===== src/rtl/rename_unit.sv =====
// Register rename stage: RAT plus circular free list, valid/ready on both sides, commit-side free port.
// Optional macro RENAME_FREE_BYPASS_EN: an empty free list may hand a same-cycle retired preg straight to allocation.
module rename_unit #(
  parameter int NUM_AREGS = 32,
  parameter int NUM_PREGS = 64,
  parameter int FL_DEPTH  = NUM_PREGS - NUM_AREGS,
  localparam int AREG_W   = $clog2(NUM_AREGS),
  localparam int PREG_W   = $clog2(NUM_PREGS),
  localparam int CNT_W    = $clog2(FL_DEPTH + 1)
) (
  input  logic              clk,
  input  logic              rstn,
  input  logic              in_valid,
  output logic              in_ready,
  input  logic [AREG_W-1:0] in_sr1,
  input  logic [AREG_W-1:0] in_sr2,
  input  logic [AREG_W-1:0] in_dr,
  input  logic              in_has_dest,
  output logic              out_valid,
  input  logic              out_ready,
  output logic [PREG_W-1:0] out_sr1_p,
  output logic [PREG_W-1:0] out_sr2_p,
  output logic [PREG_W-1:0] out_dr_p,
  output logic [PREG_W-1:0] out_old_dr_p,
  output logic              out_has_dest,
  input  logic              ret_valid,
  input  logic [PREG_W-1:0] ret_preg,
  output logic [CNT_W-1:0]  free_count
);

  localparam int PTR_W = (FL_DEPTH > 1) ? $clog2(FL_DEPTH) : 1;

  logic [PREG_W-1:0] rat_q   [NUM_AREGS];
  logic [PREG_W-1:0] rat_d   [NUM_AREGS];
  logic [PREG_W-1:0] rat_rst [NUM_AREGS];
  logic [PREG_W-1:0] fl_q    [FL_DEPTH];
  logic [PREG_W-1:0] fl_d    [FL_DEPTH];
  logic [PREG_W-1:0] fl_rst  [FL_DEPTH];

  logic [PTR_W-1:0]  head_q, head_d;
  logic [PTR_W-1:0]  tail_q, tail_d;
  logic [CNT_W-1:0]  count_q, count_d;

  logic              out_valid_q, out_valid_d;
  logic [PREG_W-1:0] out_sr1_p_q, out_sr1_p_d;
  logic [PREG_W-1:0] out_sr2_p_q, out_sr2_p_d;
  logic [PREG_W-1:0] out_dr_p_q, out_dr_p_d;
  logic [PREG_W-1:0] out_old_dr_p_q, out_old_dr_p_d;
  logic              out_has_dest_q, out_has_dest_d;

  logic              need_alloc;
  logic              fl_empty;
  logic              fl_full;
  logic              bypass_ok;
  logic              accept;
  logic              take_bypass;
  logic              pop;
  logic              push;
  logic [PREG_W-1:0] new_preg;

  // Reset images: identity RAT, free list seeded with every preg above the architectural range.
  genvar gi;
  generate
    for (gi = 0; gi < NUM_AREGS; gi++) begin : g_rat_rst
      assign rat_rst[gi] = PREG_W'(gi);
    end
    for (gi = 0; gi < FL_DEPTH; gi++) begin : g_fl_rst
      assign fl_rst[gi] = PREG_W'(NUM_AREGS + gi);
    end
  endgenerate

  assign need_alloc = in_has_dest && (in_dr != '0);
  assign fl_empty   = (count_q == '0);
  assign fl_full    = (count_q == CNT_W'(FL_DEPTH));

`ifdef RENAME_FREE_BYPASS_EN
  assign bypass_ok = fl_empty && need_alloc && ret_valid && (ret_preg != '0);
`else
  assign bypass_ok = 1'b0;
`endif

  // Ready never looks at in_valid so decode can use it to decide whether to present.
  assign in_ready    = (!out_valid_q || out_ready) && (!need_alloc || !fl_empty || bypass_ok);
  assign accept      = in_valid && in_ready;
  assign take_bypass = accept && bypass_ok;
  assign pop         = accept && need_alloc && !bypass_ok;
  assign push        = ret_valid && (ret_preg != '0) && !take_bypass && !fl_full;
  assign new_preg    = bypass_ok ? ret_preg : fl_q[head_q];

  always_comb begin
    rat_d = rat_q;
    if (accept && need_alloc) begin
      rat_d[in_dr] = new_preg;
    end
  end

  always_comb begin
    fl_d = fl_q;
    if (push) begin
      fl_d[tail_q] = ret_preg;
    end
  end

  always_comb begin
    head_d  = head_q;
    tail_d  = tail_q;
    count_d = count_q;
    if (pop) begin
      head_d = (head_q == PTR_W'(FL_DEPTH - 1)) ? '0 : head_q + 1'b1;
    end
    if (push) begin
      tail_d = (tail_q == PTR_W'(FL_DEPTH - 1)) ? '0 : tail_q + 1'b1;
    end
    case ({push, pop})
      2'b10:   count_d = count_q + 1'b1;
      2'b01:   count_d = count_q - 1'b1;
      default: count_d = count_q;
    endcase
  end

  // Sources read the RAT before this instruction's own destination write lands.
  always_comb begin
    out_valid_d    = out_valid_q;
    out_sr1_p_d    = out_sr1_p_q;
    out_sr2_p_d    = out_sr2_p_q;
    out_dr_p_d     = out_dr_p_q;
    out_old_dr_p_d = out_old_dr_p_q;
    out_has_dest_d = out_has_dest_q;
    if (accept) begin
      out_valid_d = 1'b1;
      out_sr1_p_d = rat_q[in_sr1];
      out_sr2_p_d = rat_q[in_sr2];
      if (need_alloc) begin
        out_dr_p_d     = new_preg;
        out_old_dr_p_d = rat_q[in_dr];
        out_has_dest_d = 1'b1;
      end else begin
        out_dr_p_d     = rat_q[in_dr];
        out_old_dr_p_d = '0;
        out_has_dest_d = 1'b0;
      end
    end else if (out_ready) begin
      out_valid_d = 1'b0;
    end
  end

  always_ff @(posedge clk or negedge rstn) begin
    if (!rstn) begin
      rat_q          <= rat_rst;
      fl_q           <= fl_rst;
      head_q         <= '0;
      tail_q         <= '0;
      count_q        <= CNT_W'(FL_DEPTH);
      out_valid_q    <= 1'b0;
      out_sr1_p_q    <= '0;
      out_sr2_p_q    <= '0;
      out_dr_p_q     <= '0;
      out_old_dr_p_q <= '0;
      out_has_dest_q <= 1'b0;
    end else begin
      rat_q          <= rat_d;
      fl_q           <= fl_d;
      head_q         <= head_d;
      tail_q         <= tail_d;
      count_q        <= count_d;
      out_valid_q    <= out_valid_d;
      out_sr1_p_q    <= out_sr1_p_d;
      out_sr2_p_q    <= out_sr2_p_d;
      out_dr_p_q     <= out_dr_p_d;
      out_old_dr_p_q <= out_old_dr_p_d;
      out_has_dest_q <= out_has_dest_d;
    end
  end

  assign out_valid    = out_valid_q;
  assign out_sr1_p    = out_sr1_p_q;
  assign out_sr2_p    = out_sr2_p_q;
  assign out_dr_p     = out_dr_p_q;
  assign out_old_dr_p = out_old_dr_p_q;
  assign out_has_dest = out_has_dest_q;
  assign free_count   = count_q;

endmodule


===== config.mk =====
export PLATFORM = asap7
export DESIGN_NAME = rename_unit
export DESIGN_NICKNAME = d
export VERILOG_FILES = /design/src/rtl/rename_unit.sv
export SDC_FILE = /design/constraint.sdc
export NUM_CORES = 1
export LEC_CHECK = 0
export BUFFER_PORTS_ARGS = -buffer_cell BUFx3_ASAP7_75t_R
export CORE_UTILIZATION = 40
export CORNER = BC
export DETAILED_ROUTE_END_ITERATION = 7
export MAX_ROUTING_LAYER = M5
export PLACE_DENSITY = 0.63
export SYNTH_ARGS = -nofsm -noshare
export SYNTH_HDL_FRONTEND = slang
export SYNTH_SLANG_ARGS = --single-unit
export TNS_END_PERCENT = 20

===== constraint.sdc =====
# times in ps, capacitances in fF
create_clock -name clk -period 316 [get_ports clk]
set_input_delay 15.8 -clock clk [delete_from_list [all_inputs] [get_ports clk]]
set_output_delay 15.8 -clock clk [all_outputs]
set_load 2 [all_outputs]

Word level (Yosys, flattened, before mapping)
Cells that the tools add are included.
{ "op_classes": {"shift": 0, "multipliers": 0, "div_mod_pow": 0, "bitwise_logic": 5, "addsub": 4, "reduce_logical": 19, "muxes": 26, "eq_ne": 5, "order_cmp": 7} }
{ "ops": {"columns": ["op", "n"], "rows": [
  ["192-bit bitwise mux", 2],
  ["6-bit binary-select mux with 5-bit select", 4],
  ["6-bit 2-to-1 mux", 12],
  ["6-bit demux with 5-bit select", 2],
  ["6-bit >= comparator (second input constant)", 5],
  ["5-bit NOT with 6-bit output", 5],
  ["6-bit by 1-bit less-than comparator with 1-bit output (second input constant)", 2],
  ["6-bit case mux with 2 select lines", 1],
  ["5-bit by 1-bit adder with 5-bit output (second input constant)", 2],
  ["5-bit equality test (second input constant)", 2],
  ["5-bit 2-to-1 mux", 2],
  ["1-bit logical AND", 8],
  ["6-bit by 1-bit adder with 6-bit output (second input constant)", 1],
  ["6-bit equality test (second input constant)", 1],
  ["6-bit logical NOT", 1],
  ["6-bit nonzero test", 1],
  ["6-bit by 1-bit subtractor with 6-bit output (second input constant)", 1],
  ["5-bit nonzero test", 1],
  ["1-bit logical NOT", 4],
  ["2-bit nonzero test", 2],
  ["1-bit 2-to-1 mux", 3],
  ["2-bit by 1-bit equality test with 1-bit output (second input constant)", 1],
  ["2-bit equality test (second input constant)", 1],
  ["1-bit logical OR", 2]
]} }
{ "word_totals": {"romBits": 0, "input_bits": 27, "memories": 0, "register_bits": 426, "elab_cells": 139, "ram_bits": 0, "out_inout_bits": 33, "latch_bits": 0} }

Logic depth before layout (Yosys ltp)
Gate-level depths: netlist (run 1).
{ "logic_depth": {"ltp_word": 9, "mapped_depth": 11, "mapped_depth_nobuf": 9} }

Worst setup path before layout (run 1)
OpenSTA, ideal clock, no wires.
{ "synth_timing": {"kind": "reg2reg", "start": "register count_q[3] (netlist: free_count[3])", "end": "register count_q[4] (netlist: free_count[4])", "setup_slack_ps": 42.4, "path_buffers": 1, "setup_ps": 14.7, "period_less_slack_ps": 273.6, "path_stages_with_launch": 11, "required_ps": 301.3, "arrival_ps": 258.9, "path_cell_list": "DFFASRHQNx1 > AND5x2 > AO32x1 > BUFx6f > OR2x6 > AND2x2 > FAx1 > INVx1 > AND3x1 > AO32x1 > XNOR2x2"} }
{ "synth_between": {"elab_chain_cells": 8, "word_cells_on_any_way": 15, "cone_classes": "add/sub: 2; eq/ne: 3; mux: 1; reduce/logical: 9"} }
{ "synth_lines": {"columns": ["item", "line", "source"], "rows": [
  ["start: declaration", "42", "logic [CNT_W-1:0] count_q, count_d;"],
  ["start signal: assignment", "153", "count_q <= CNT_W'(FL_DEPTH);"],
  ["start signal: assignment", "165", "count_q <= count_d;"],
  ["6-bit logical NOT", "73", "assign fl_empty = (count_q == '0);"],
  ["1-bit logical NOT", "83", "assign in_ready = (!out_valid_q || out_ready) && (!need_alloc || !fl_empty || bypass_ok);"],
  ["1-bit logical OR", "83", null],
  ["1-bit logical AND", "83", null],
  ["1-bit logical AND", "84", "assign accept = in_valid && in_ready;"],
  ["1-bit logical AND", "86", "assign pop = accept && need_alloc && !bypass_ok;"],
  ["2-bit by 1-bit equality test with 1-bit output or 2-bit equality test (tied branches)", "114", "case ({push, pop})"],
  ["6-bit case mux with 2 select lines or 2-bit nonzero test (tied branches)", null, null]
]} }
Parallel ways exist; a longest one is shown, timed or not.
A chain may end at the register's enable or synchronous reset.

Final worst setup path (run 1)
{ "layout_timing": {"start": "register head_q[0]", "end": "register rat_q[146] (netlist name)"} }
{ "layout_between": {"elab_chain_cells": 5} }
{ "layout_lines": {"columns": ["item", "line", "source"], "rows": [
  ["start: declaration", "40", "logic [PTR_W-1:0] head_q, head_d;"],
  ["start signal: assignment", "151", "head_q <= '0;"],
  ["start signal: assignment", "163", "head_q <= head_d;"],
  ["5-bit NOT with 6-bit output (implied by the code)", "88", "assign new_preg = bypass_ok ? ret_preg : fl_q[head_q];"],
  ["6-bit binary-select mux with 5-bit select", "88", null],
  ["6-bit 2-to-1 mux (implied by the code) (2 in a row)", "88", null],
  ["192-bit bitwise mux", "93", "rat_d[in_dr] = new_preg;"],
  ["end signal: assignment", "149", "rat_q <= rat_rst;"],
  ["end signal: assignment", "161", "rat_q <= rat_d;"],
  ["end: declaration", "33", "logic [PREG_W-1:0] rat_q [NUM_AREGS];"]
]} }
Every way passes these cells. The select of a mux whose other input is x is not followed.

==> impl_metrics.py, run 1 <==
metrics = {
    "worst_setup_path": {
        "crit_fanout": 53,
        "crit_path_start_kind": "flip-flop",
        "worstPathArrival_ps": 371,
        "crit_type": "flip-flop to flip-flop",
        "setup.worst_path.end_class": "flip-flop",
        "required_ps": 373,
    },
    "job": {
        "cap_violations": 0,
    },
    "layout": {
        "mostFrequentLayoutCell": "NAND2x1",
        "areaGrowthSynthToFinish_pct": 9.680,
        "seq_area_um2": 159.2,
        "most-common-layout-cells": "NAND2x1, OA21x2, DFFASRHQNx1, TIEHIx1, OA211x2",
        "multi_input_area_um2": 198.7,
        "fill_cells": 4942,
        "fin_nets": 3334,
        "final_area_um2": 424.6,
        "antenna_cells": 0,
        "drive_gt1_share_pct": 35.24,
    },
    "sta": {
        "fin_crit_sh_pct": 99.34,
        "clock_skew_ps": 12.28,
        "hold_viol_final": 0,
        "setup-violations-final": 0,
        "post-route-min-period_ps": 313.9,
        "final.setup.tns_ps": 0,
        "relSlewSlack_pct": 27.83,
        "rsz0062_at_grt": "false",
        "maxClockFrequency_mhz": 3186,
        "maxSlewViolCount": 0,
        "tightest_slew_ps": 230.9,
    },
    "floorplanning": {
        "start_util_pct": 40.50,
        "die_w_um": 33.11,
        "chipHeight_um": 33.11,
        "io_pins": 60,
        "core_area_um2": 955.7,
        "die_area_um2": 1096,
        "fp-row-count": 114,
    },
    "placement": {
        "gp_congestion": 0.6604,
        "dpl_cell_area_um2": 410.8,
        "io_buffers": 59,
        "dp_hpwl_mm": 6.985,
    },
    "global_routing": {
        "overflow": 0,
        "top_usage_layer": "M2",
        "grt.total_usage_pct": 14.38,
        "grt_pass1_vias": 24370,
        "grt_util_m2_pct": 27.13,
        "use_m4_pct": 1.767,
        "grt_max_degree": 106,
        "m3_usage_pct": 23.36,
        "grt_pass1_wl_mm": 15.22,
    },
    "power": {
        "ir_worst_vdd_mv": 10.18,
        "clock_power_share_pct": 15.5,
        "power_leakage_nw": 232.5,
        "power_density_nw_per_um2": 23660,
        "power.switching_w": 0.003749,
        "p_sw_share_pct": 37.32,
        "p_int_w": 0.006296,
        "combPwrFrac_pct": 46.7,
        "p_seq_share_pct": 37.8,
    },
    "yosys": {
        "synthCells": 2901,
        "ys.warnings.count": 1,
        "syn_area_um2": 387.1,
        "synthFlopType": "DFFASRHQNx1",
        "synth_cell_types": 40,
        "ys_seq_area_share_pct": 41.13,
        "async_reset_ff_share_pct": 100.0,
        "ys_seq_elements": 420,
        "postSynthAreaPerCell_um2": 0.1334,
    },
    "min_path": {
        "hold_class": "input pin to flip-flop",
    },
    "drt": {
        "via_count": 29310,
        "wl_mm": 10.51,
        "drtPass1Iterations": 4,
        "drcViolationCount": 0,
        "drtAntennaViolNets": 0,
        "wl_per_cell_um": 2.911,
        "drtIter0Drc": 787,
        "vias_per_cell": 8.121,
    },
    "clocking": {
        "cts_root_buf": "BUFx8",
        "worstSkewPairLatency_ps": 79,
        "clock_path_buffers": 3,
        "numCtsBuffers": 24,
        "htree_levels": 1,
        "clkTransAtPathRegs_ps": 14,
        "cts_sinks": 420,
        "cts_tree": "built",
    },
    "status": {
        "outcome": "completed",
    },
}
[timing repair]
action / 4_1_cts / 5_1_grt
endpoints found under the setup margin: 0 / 20
setup buffers: 0 / 1
hold buffers: 42 / 0
hold endpoints to repair: 481 / 0
gates resized for setup: 0 / 1
[cells in the mapped netlist, drive strengths merged, types with 18 or more instances]
cell type / instances / area share (%)
AND2: 81 / 1.8
AND3: 30 / 0.68
AO21: 223 / 5.0
AO221: 26 / 0.98
AOI221: 18 / 0.95
BUF: 247 / 4.9
DFFASRHQN: 420 / 41
INV: 230 / 2.6
NAND2: 588 / 13
NOR2: 39 / 0.88
OA21: 469 / 12
OA211: 284 / 8.6
OR2: 57 / 1.3
OR3: 85 / 1.9
OR4: 21 / 0.57
[flip-flops by register name, summed over array words and instances, names as in the netlist]
register and count:
out_sr2_p 6, head_q 5, out_old_dr_p 6, out_valid 1
out_has_dest 1, out_sr1_p 6, rat_q 186, tail_q 5
fl_q 192, out_dr_p 6, free_count 6
[logic make-up after synthesis]
family                   after synthesis  share of synthesized area, %
XOR/XNOR                              15                        0.6215
flip-flops                           420                         41.13
adder cells (fa/ha/maj)                1                       0.05273
AND/OR/NAND/NOR                      930                         21.38
buffers and inverters                477                         7.537
other                                  1                       0.01130
AO/OA/AOI/OAI                       1057                         29.26
[final timing paths]
path	to	startpoint	cells past startpoint	slack, ps
max	rat_q[146]$_DFFE_PN1P_	head_q[0]$_DFFE_PN0P_	8	2
min	fl_q[71]$_DFFE_PN1P_	ret_preg[5]	4	4
max reg2reg	rat_q[146]$_DFFE_PN1P_	head_q[0]$_DFFE_PN0P_	8	2
min reg2reg	fl_q[43]$_DFFE_PN0P_	fl_q[43]$_DFFE_PN0P_	2	47
max in group asynchronous	rat_q[72]$_DFFE_PN1P_	rstn	7	106
min in group asynchronous	rat_q[150]$_DFFE_PN0P_	rstn	6	12
[stage by stage]
stage / utilization, % / hold slack (ps) / power, W / cells / setup slack (ps)
after floorplan: - / -9.992 / 0.007673 / 3320 / 42.38
after global routing: 44.42 / 2.190 / 0.01033 / 3609 / 2.375
after global placement: 42.99 / 19.87 / 0.008433 / 3522 / 29.93
after detailed placement: 42.99 / 22.19 / 0.008449 / 3522 / 28.55
final: 44.42 / 3.539 / 0.01005 / 3609 / 2.094
after CTS: 44.37 / 0.1753 / 0.01000 / 3607 / 22.59
[routing by layer]
metal | vias up | wire (um)
M4 | 115 | 1077
M6 | 0 | 0
M1 | 10320 | -
M5 | 0 | 195
M2 | 16900 | 3903
M7 | - | 0
M3 | 1972 | 5331
[power by group through the flow]
| stage | clock (W) | sequential (W) | combinational (W) |
|---|---|---|---|
| 2_1_floorplan | 0 | 0.00373 | 0.00394 |
| 3_3_place_gp | 0 | 0.00385 | 0.00458 |
| 3_5_place_dp | 0 | 0.00384 | 0.00461 |
| 4_1_cts | 0.00157 | 0.00380 | 0.00464 |
| 5_1_grt | 0.00162 | 0.00384 | 0.00487 |
| 6_report | 0.00155 | 0.00380 | 0.00469 |
[cell type report]
cell class	count	area share (%)
tap	286	1.964
clock buffer	33	2.012
tie	420	4.327
sequential	420	37.50
inverter	230	2.370
timing repair buffer	207	4.633
clock inverter	10	0.3881
multi-input combinational	2003	46.80
[critical path, cell delays in order, from the launching register on]
cell and delay, ps:
DFFASRHQNx1 56, BUFx24 30, AND2x4 29, AO21x1 19
AOI22x1 12, AO33x2 27, AO221x1 19, BUFx6f 17
OA21x2 30
Note: power is estimated with default switching activity, not from simulation.
==> inputs of run 2 (changes only) <==
--- a/config.mk
+++ b/config.mk
@@ -6,11 +6,11 @@
 export NUM_CORES = 1
 export LEC_CHECK = 0
 export BUFFER_PORTS_ARGS = -buffer_cell BUFx3_ASAP7_75t_R
-export CORE_UTILIZATION = 40
+export CORE_UTILIZATION = 55
 export CORNER = BC
 export DETAILED_ROUTE_END_ITERATION = 7
 export MAX_ROUTING_LAYER = M5
-export PLACE_DENSITY = 0.63
+export PLACE_DENSITY = 0.8
 export SYNTH_ARGS = -nofsm -noshare
 export SYNTH_HDL_FRONTEND = slang
 export SYNTH_SLANG_ARGS = --single-unit
==> run 2 against run 1 <==
Against the previous run:
- register-to-register slack improved by 7 ps
- clock skew increased by 1.2 ps
- non-clock buffer count decreased by 20
- largest power group unchanged
- cell count decreased by 1.8%
- power decreased by 0.28%
- highest routed layer unchanged
- sequential power about the same
- via count increased by 1.8%
- fmax increased by 2.2%
- clock-buffer cell count increased by 3
- critical path type unchanged
- routed wire length decreased by 3.6%
==> impl_metrics.py, run 2 (same netlist as run 1, synthesis figures left out) <==
metrics = {
    "power": {
        "combPwrFrac_pct": 46.3,
        "power_leakage_nw": 231.5,
        "power.switching_w": 0.003712,
        "p_sw_share_pct": 37.06,
        "p_seq_share_pct": 37.9,
        "power_density_nw_per_um2": 23780,
        "p_int_w": 0.006304,
        "clock_power_share_pct": 15.8,
        "ir_worst_vdd_mv": 11.04,
    },
    "sta": {
        "worst_slack_ps": 8.862,
        "clock_skew_ps": 13.53,
        "relSlewSlack_pct": 16.79,
        "final.setup.tns_ps": 0,
        "fin_crit_sh_pct": 97.20,
        "hold_viol_final": 0,
        "maxSlewViolCount": 0,
        "maxClockFrequency_mhz": 3256,
        "rsz0062_at_grt": "false",
        "post-route-min-period_ps": 307.1,
        "setup-violations-final": 0,
        "tightest_slew_ps": 266.3,
    },
    "global_routing": {
        "grt_max_degree": 79,
        "grt_pass1_vias": 25700,
        "grt_pass1_wl_mm": 15.00,
        "overflow": 0,
        "grt.total_usage_pct": 18.74,
    },
    "layout": {
        "fin_nets": 3313,
        "areaGrowthSynthToFinish_pct": 8.803,
        "largest_reg_flops": 192,
        "multi_input_area_um2": 198.7,
        "mostFrequentLayoutCell": "NAND2x1",
        "most-common-layout-cells": "NAND2x1, OA21x2, DFFASRHQNx1, TIEHIx1, OA211x2",
        "antenna_cells": 0,
        "fill_cells": 3498,
        "largest-register": "fl_q",
        "reg.largest.list": "fl_q (192), rat_q (186)",
        "seq_area_um2": 159.2,
        "drive_gt1_share_pct": 34.83,
    },
    "clocking": {
        "cts_tree": "built",
        "clock_path_buffers": 3,
        "htree_levels": 1,
        "numCtsBuffers": 23,
        "worstSkewPairLatency_ps": 80,
        "post-cts-setup-buffers": 0,
        "clkTransAtPathRegs_ps": 15,
        "cts_resized": 0,
        "cts_sinks": 420,
        "cts_hold_buf": 41,
        "cts_root_buf": "BUFx8",
    },
    "worst_setup_path": {
        "crit_type": "flip-flop to flip-flop",
        "crit_fanout": 52,
        "crit_chain": "BUFx6f > AND2x2 > AO21x1 > AOI221x1 > AO221x1 > AND2x2 > BUFx6f > OA21x2",
        "setup.worst_path.end_class": "flip-flop",
        "crit_path_start_kind": "flip-flop",
        "required_ps": 373,
        "worst-path-buf-inv": 2,
        "slowest_delay_ps": 54,
        "worstPathArrival_ps": 364,
        "crit_slowest_cell": "DFFASRHQNx1",
        "path_delay_family": "compound AO/OA/AOI/OAI gates",
    },
    "floorplanning": {
        "start_util_pct": 55.86,
        "chipHeight_um": 28.53,
        "fp-row-count": 97,
        "core_area_um2": 693.0,
        "die_w_um": 28.53,
        "die_area_um2": 813.9,
        "io_pins": 60,
    },
    "placement": {
        "gp_congestion": 0.6914,
        "io_buffers": 59,
        "dp_hpwl_mm": 6.859,
        "dp_slack_ps": 30.80,
    },
    "drt": {
        "drtPass1Iterations": 4,
        "drtIter0Drc": 967,
        "wl_per_cell_um": 2.856,
        "drcViolationCount": 0,
        "via_count": 29830,
        "vias_per_cell": 8.414,
        "wl_m4_mm": 1.548,
        "top_layer_used": "M5",
        "m2Wirelength_mm": 2.926,
        "routed-wl-m3_mm": 5.286,
        "drtAntennaViolNets": 0,
        "wl_mm": 10.13,
    },
    "min_path": {
        "hold_class": "input pin to flip-flop",
    },
    "job": {
        "cap_violations": 0,
    },
    "status": {
        "outcome": "completed",
    },
}
==> run 2: layer usage <==
metal / vias to the layer above / GRT usage, %
M1: 10280 / -
M2: 16400 / 32.62
M4: 249 / 2.464
M7: - / -
M3: 2895 / 31.70
M6: 0 / -
M5: 0 / 3.101
==> run 2: per-stage QoR <==
stage                     hold WS, ps  std cells  utilization (%)  instance area, um^2  total power (W)
after global placement          35.02       3462            58.87                408.0         0.008318
after global routing            4.110       3545            60.77                421.2          0.01025
final                           5.954       3545            60.77                421.2          0.01002
after CTS                      0.9200       3545            60.77                421.2         0.009956
after detailed placement        32.73       3462            58.87                408.0         0.008386
after floorplan                -9.992       3320                -                405.4         0.007673
==> run 2: final timing paths <==
check / start / end / slack (ps) / depth (start not counted)
max: head_q[0]$_DFFE_PN0P_ / rat_q[171]$_DFFE_PN0P_ / 9 / 8
min: ret_preg[3] / fl_q[63]$_DFFE_PN0P_ / 6 / 4
max reg2reg: head_q[0]$_DFFE_PN0P_ / rat_q[171]$_DFFE_PN0P_ / 9 / 8
min reg2reg: fl_q[117]$_DFFE_PN1P_ / fl_q[117]$_DFFE_PN1P_ / 47 / 2
max in group asynchronous: rstn / rat_q[168]$_DFFE_PN1P_ / 129 / 7
min in group asynchronous: rstn / rat_q[38]$_DFFE_PN0P_ / 7 / 6
==> run 2: area by class of cell <==
cell class	instances	share of cell area [%]
Clock buffer	36	2.209
Tap cell	243	1.682
Clock inverter	6	0.2112
Tie cell	420	4.362
Inverter	230	2.389
Timing Repair Buffer	187	4.175
Sequential cell	420	37.80
Multi-Input combinational cell	2003	47.17
==> run 2: power groups by stage <==
stage	sequential [W]	combinational (W)	clock (W)
2_1_floorplan	0.00373	0.00394	0
3_3_place_gp	0.00382	0.00450	0
3_5_place_dp	0.00383	0.00456	0
4_1_cts	0.00379	0.00459	0.00158
5_1_grt	0.00383	0.00479	0.00163
6_report	0.00380	0.00464	0.00158
==> run 2: tightest hold or removal path, stage by stage <==
cell    delay, ps
BUFx2          11
BUFx3          14
BUFx3          30
OA21x2         25
==> inputs of run 3 (changes only) <==
--- a/config.mk
+++ b/config.mk
@@ -6,11 +6,12 @@
 export NUM_CORES = 1
 export LEC_CHECK = 0
 export BUFFER_PORTS_ARGS = -buffer_cell BUFx3_ASAP7_75t_R
-export CORE_UTILIZATION = 55
+export CORE_UTILIZATION = 47
 export CORNER = BC
+export CTS_BUF_LIST = BUFx4_ASAP7_75t_R
 export DETAILED_ROUTE_END_ITERATION = 7
 export MAX_ROUTING_LAYER = M5
-export PLACE_DENSITY = 0.8
+export PLACE_DENSITY = 0.71
 export SYNTH_ARGS = -nofsm -noshare
 export SYNTH_HDL_FRONTEND = slang
 export SYNTH_SLANG_ARGS = --single-unit
==> constraint.sdc (replaced) <==
# times in ps, capacitances in fF
create_clock -name clk -period 316 [get_ports clk]
set_input_delay 15.8 -clock clk [delete_from_list [all_inputs] [get_ports clk]]
set_output_delay 15.8 -clock clk [all_outputs]
set_load 1 [all_outputs]
==> run 3 against run 2 <==
Against the previous run:
- clock power hardly changed
- clock skew is 6.7 ps lower
- first-iteration DRC count is 2.4% higher
- clock-buffer cell count is 72 higher
- final area is 0.83% higher
- via count is 0.87% higher
- hold slack worse by 2.3 ps
==> impl_metrics.py, run 3 (same netlist as run 1, synthesis figures left out) <==
metrics = {
    "worst_setup_path": {
        "slowest_delay_ps": 58,
        "crit_chain": "BUFx24 > AND2x2 > AO21x1 > AOI221x1 > AO221x1 > AND2x2 > BUFx3 > OA21x2",
        "r2r-end": "rat_q[77]$_DFFE_PN0P_",
        "crit_type": "flip-flop to flip-flop",
        "crit_start": "head_q[0]$_DFFE_PN0P_",
        "cpMostUsedCell": "AND2x2",
        "reg2regPathDepth": 8,
        "r2r_setup_slack_ps": 11,
        "endpoint": "rat_q[77]$_DFFE_PN0P_",
        "setup.worst_path.end_class": "flip-flop",
        "crit_slowest_cell": "DFFASRHQNx1",
        "crit_path_start_kind": "flip-flop",
        "r2r-start": "head_q[0]$_DFFE_PN0P_",
        "crit_fanout": 68,
        "required_ps": 380,
        "worstPathArrival_ps": 369,
    },
    "sta": {
        "setup-violations-final": 0,
        "hold_viol_final": 0,
        "post-route-min-period_ps": 305.3,
        "tightest_slew_ps": 220.0,
        "relSlewSlack_pct": 31.24,
        "worst_slack_ps": 10.72,
        "rsz0062_at_grt": "false",
        "maxClockFrequency_mhz": 3276,
        "maxSlewViolCount": 0,
        "final.setup.tns_ps": 0,
        "clock_skew_ps": 6.814,
        "fin_crit_sh_pct": 96.61,
    },
    "placement": {
        "dpl_cell_area_um2": 408.6,
        "dp_slack_ps": 34.49,
        "io_buffers": 59,
        "gp_congestion": 0.6771,
        "dp.cells": 3477,
        "dp_hpwl_mm": 6.825,
    },
    "drt": {
        "drcViolationCount": 0,
        "wl_mm": 10.38,
        "drtAntennaViolNets": 0,
        "via_count": 30080,
        "drtIter0Drc": 990,
        "drtPass1Iterations": 5,
        "vias_per_cell": 8.231,
        "wl_per_cell_um": 2.840,
    },
    "power": {
        "combPwrFrac_pct": 46.2,
        "power_leakage_nw": 230.8,
        "p_seq_share_pct": 37.9,
        "p_int_w": 0.006297,
        "p_sw_share_pct": 37.20,
        "ir_worst_vdd_mv": 9.302,
        "power.switching_w": 0.003731,
        "clock_power_share_pct": 15.9,
        "power_density_nw_per_um2": 23620,
    },
    "floorplanning": {
        "die_area_um2": 942.4,
        "start_util_pct": 47.71,
        "chipHeight_um": 30.70,
        "core_area_um2": 811.4,
        "io_pins": 60,
        "die_w_um": 30.70,
        "fp-row-count": 105,
    },
    "clocking": {
        "worstSkewPairLatency_ps": 82,
        "cts_tree": "built",
        "cts_sinks": 420,
        "htree_levels": 3,
        "numCtsBuffers": 75,
        "cts_resized": 0,
        "clock_path_buffers": 3,
        "clkTransAtPathRegs_ps": 14,
        "cts_root_buf": "BUFx4",
    },
    "global_routing": {
        "grt_max_degree": 90,
        "grt_pass1_wl_mm": 15.34,
        "grt.total_usage_pct": 17.05,
        "grt_pass1_vias": 26400,
        "overflow": 0,
    },
    "layout": {
        "areaGrowthSynthToFinish_pct": 9.703,
        "antenna_cells": 0,
        "reg.largest.list": "fl_q (192), rat_q (186)",
        "stdcell_count": 3655,
        "most-common-layout-cells": "NAND2x1, OA21x2, DFFASRHQNx1, TIEHIx1, OA211x2",
        "fill_cells": 4150,
        "largest-register": "fl_q",
        "fin_util_pct": 52.34,
        "drive_gt1_share_pct": 36.56,
        "mostFrequentLayoutCell": "NAND2x1",
        "fin_nets": 3375,
        "largest_reg_flops": 192,
        "final_area_um2": 424.6,
    },
    "min_path": {
        "hold_class": "input pin to asynchronous set/reset pin",
    },
    "status": {
        "outcome": "completed",
    },
    "job": {
        "cap_violations": 0,
    },
}
==> run 3: worst max-delay path: cells and delay by family (launching register included) <==
family          cells  cell delay [ps]
compound gates      4               75
simple gates        2               63
flops               1               58
buf+inv             2               55
==> run 3: worst min-delay path by stage <==
stage,start,slack [ps],end
6_report,rstn,4,fl_q[112]$_DFFE_PN0P_
3_3_place_gp,out_ready,37,out_valid$_DFFE_PN0P_
2_1_floorplan,rstn,-10,fl_q[0]$_DFFE_PN1P_
5_1_grt,rstn,1,fl_q[115]$_DFFE_PN0P_
3_5_place_dp,out_ready,38,out_valid$_DFFE_PN0P_
4_1_cts,in_sr2[4],3,out_sr2_p[5]$_DFFE_PN0P_
==> run 3: metal layers <==
layer,vias to the layer above,track usage [%],wire (um)
M1,10430,-,-
M2,16960,29.61,3369
M3,2418,28.27,5385
M4,273,2.734,1301
M5,0,3.061,325
M6,0,-,0
M7,-,-,0
==> run 3: final cells by class <==
| type | instances | area, um^2 | share of cell area [%] |
|---|---|---|---|
| clock buffers | 108 | 11.02 | 2.596 |
| repair buffers | 197 | 18.71 | 4.405 |
| well taps | 263 | 7.669 | 1.806 |
| inverters | 230 | 10.06 | 2.369 |
| flip-flops and latches | 420 | 159.2 | 37.49 |
| tie cells | 420 | 18.37 | 4.326 |
| clock inverters | 14 | 0.9477 | 0.2232 |
| multi-input cells | 2003 | 198.7 | 46.78 |
==> run 3: through the flow <==
| stage | total power (W) | hold WS, ps |
|---|---|---|
| 5_1_grt | 0.01030 | 0.9668 |
| 2_1_floorplan | 0.007655 | -9.992 |
| 4_1_cts | 0.009971 | 2.950 |
| 3_5_place_dp | 0.008382 | 37.64 |
| 6_report | 0.01003 | 3.638 |
| 3_3_place_gp | 0.008326 | 37.38 |
==> run 3: repair_timing <==
action | CTS | global route
hold endpoints to repair | 655 | 0
hold buffers | 56 | 0
setup buffers | 0 | 0
==> run 3: power by group through the flow <==
stage                     logic, W  clock network, W  registers (W)
after global routing       0.00478           0.00167        0.00384
after CTS                  0.00459           0.00159        0.00379
after detailed placement   0.00455                 0        0.00383
final                      0.00463           0.00160        0.00380
after floorplan            0.00392                 0        0.00373
after global placement     0.00450                 0        0.00383
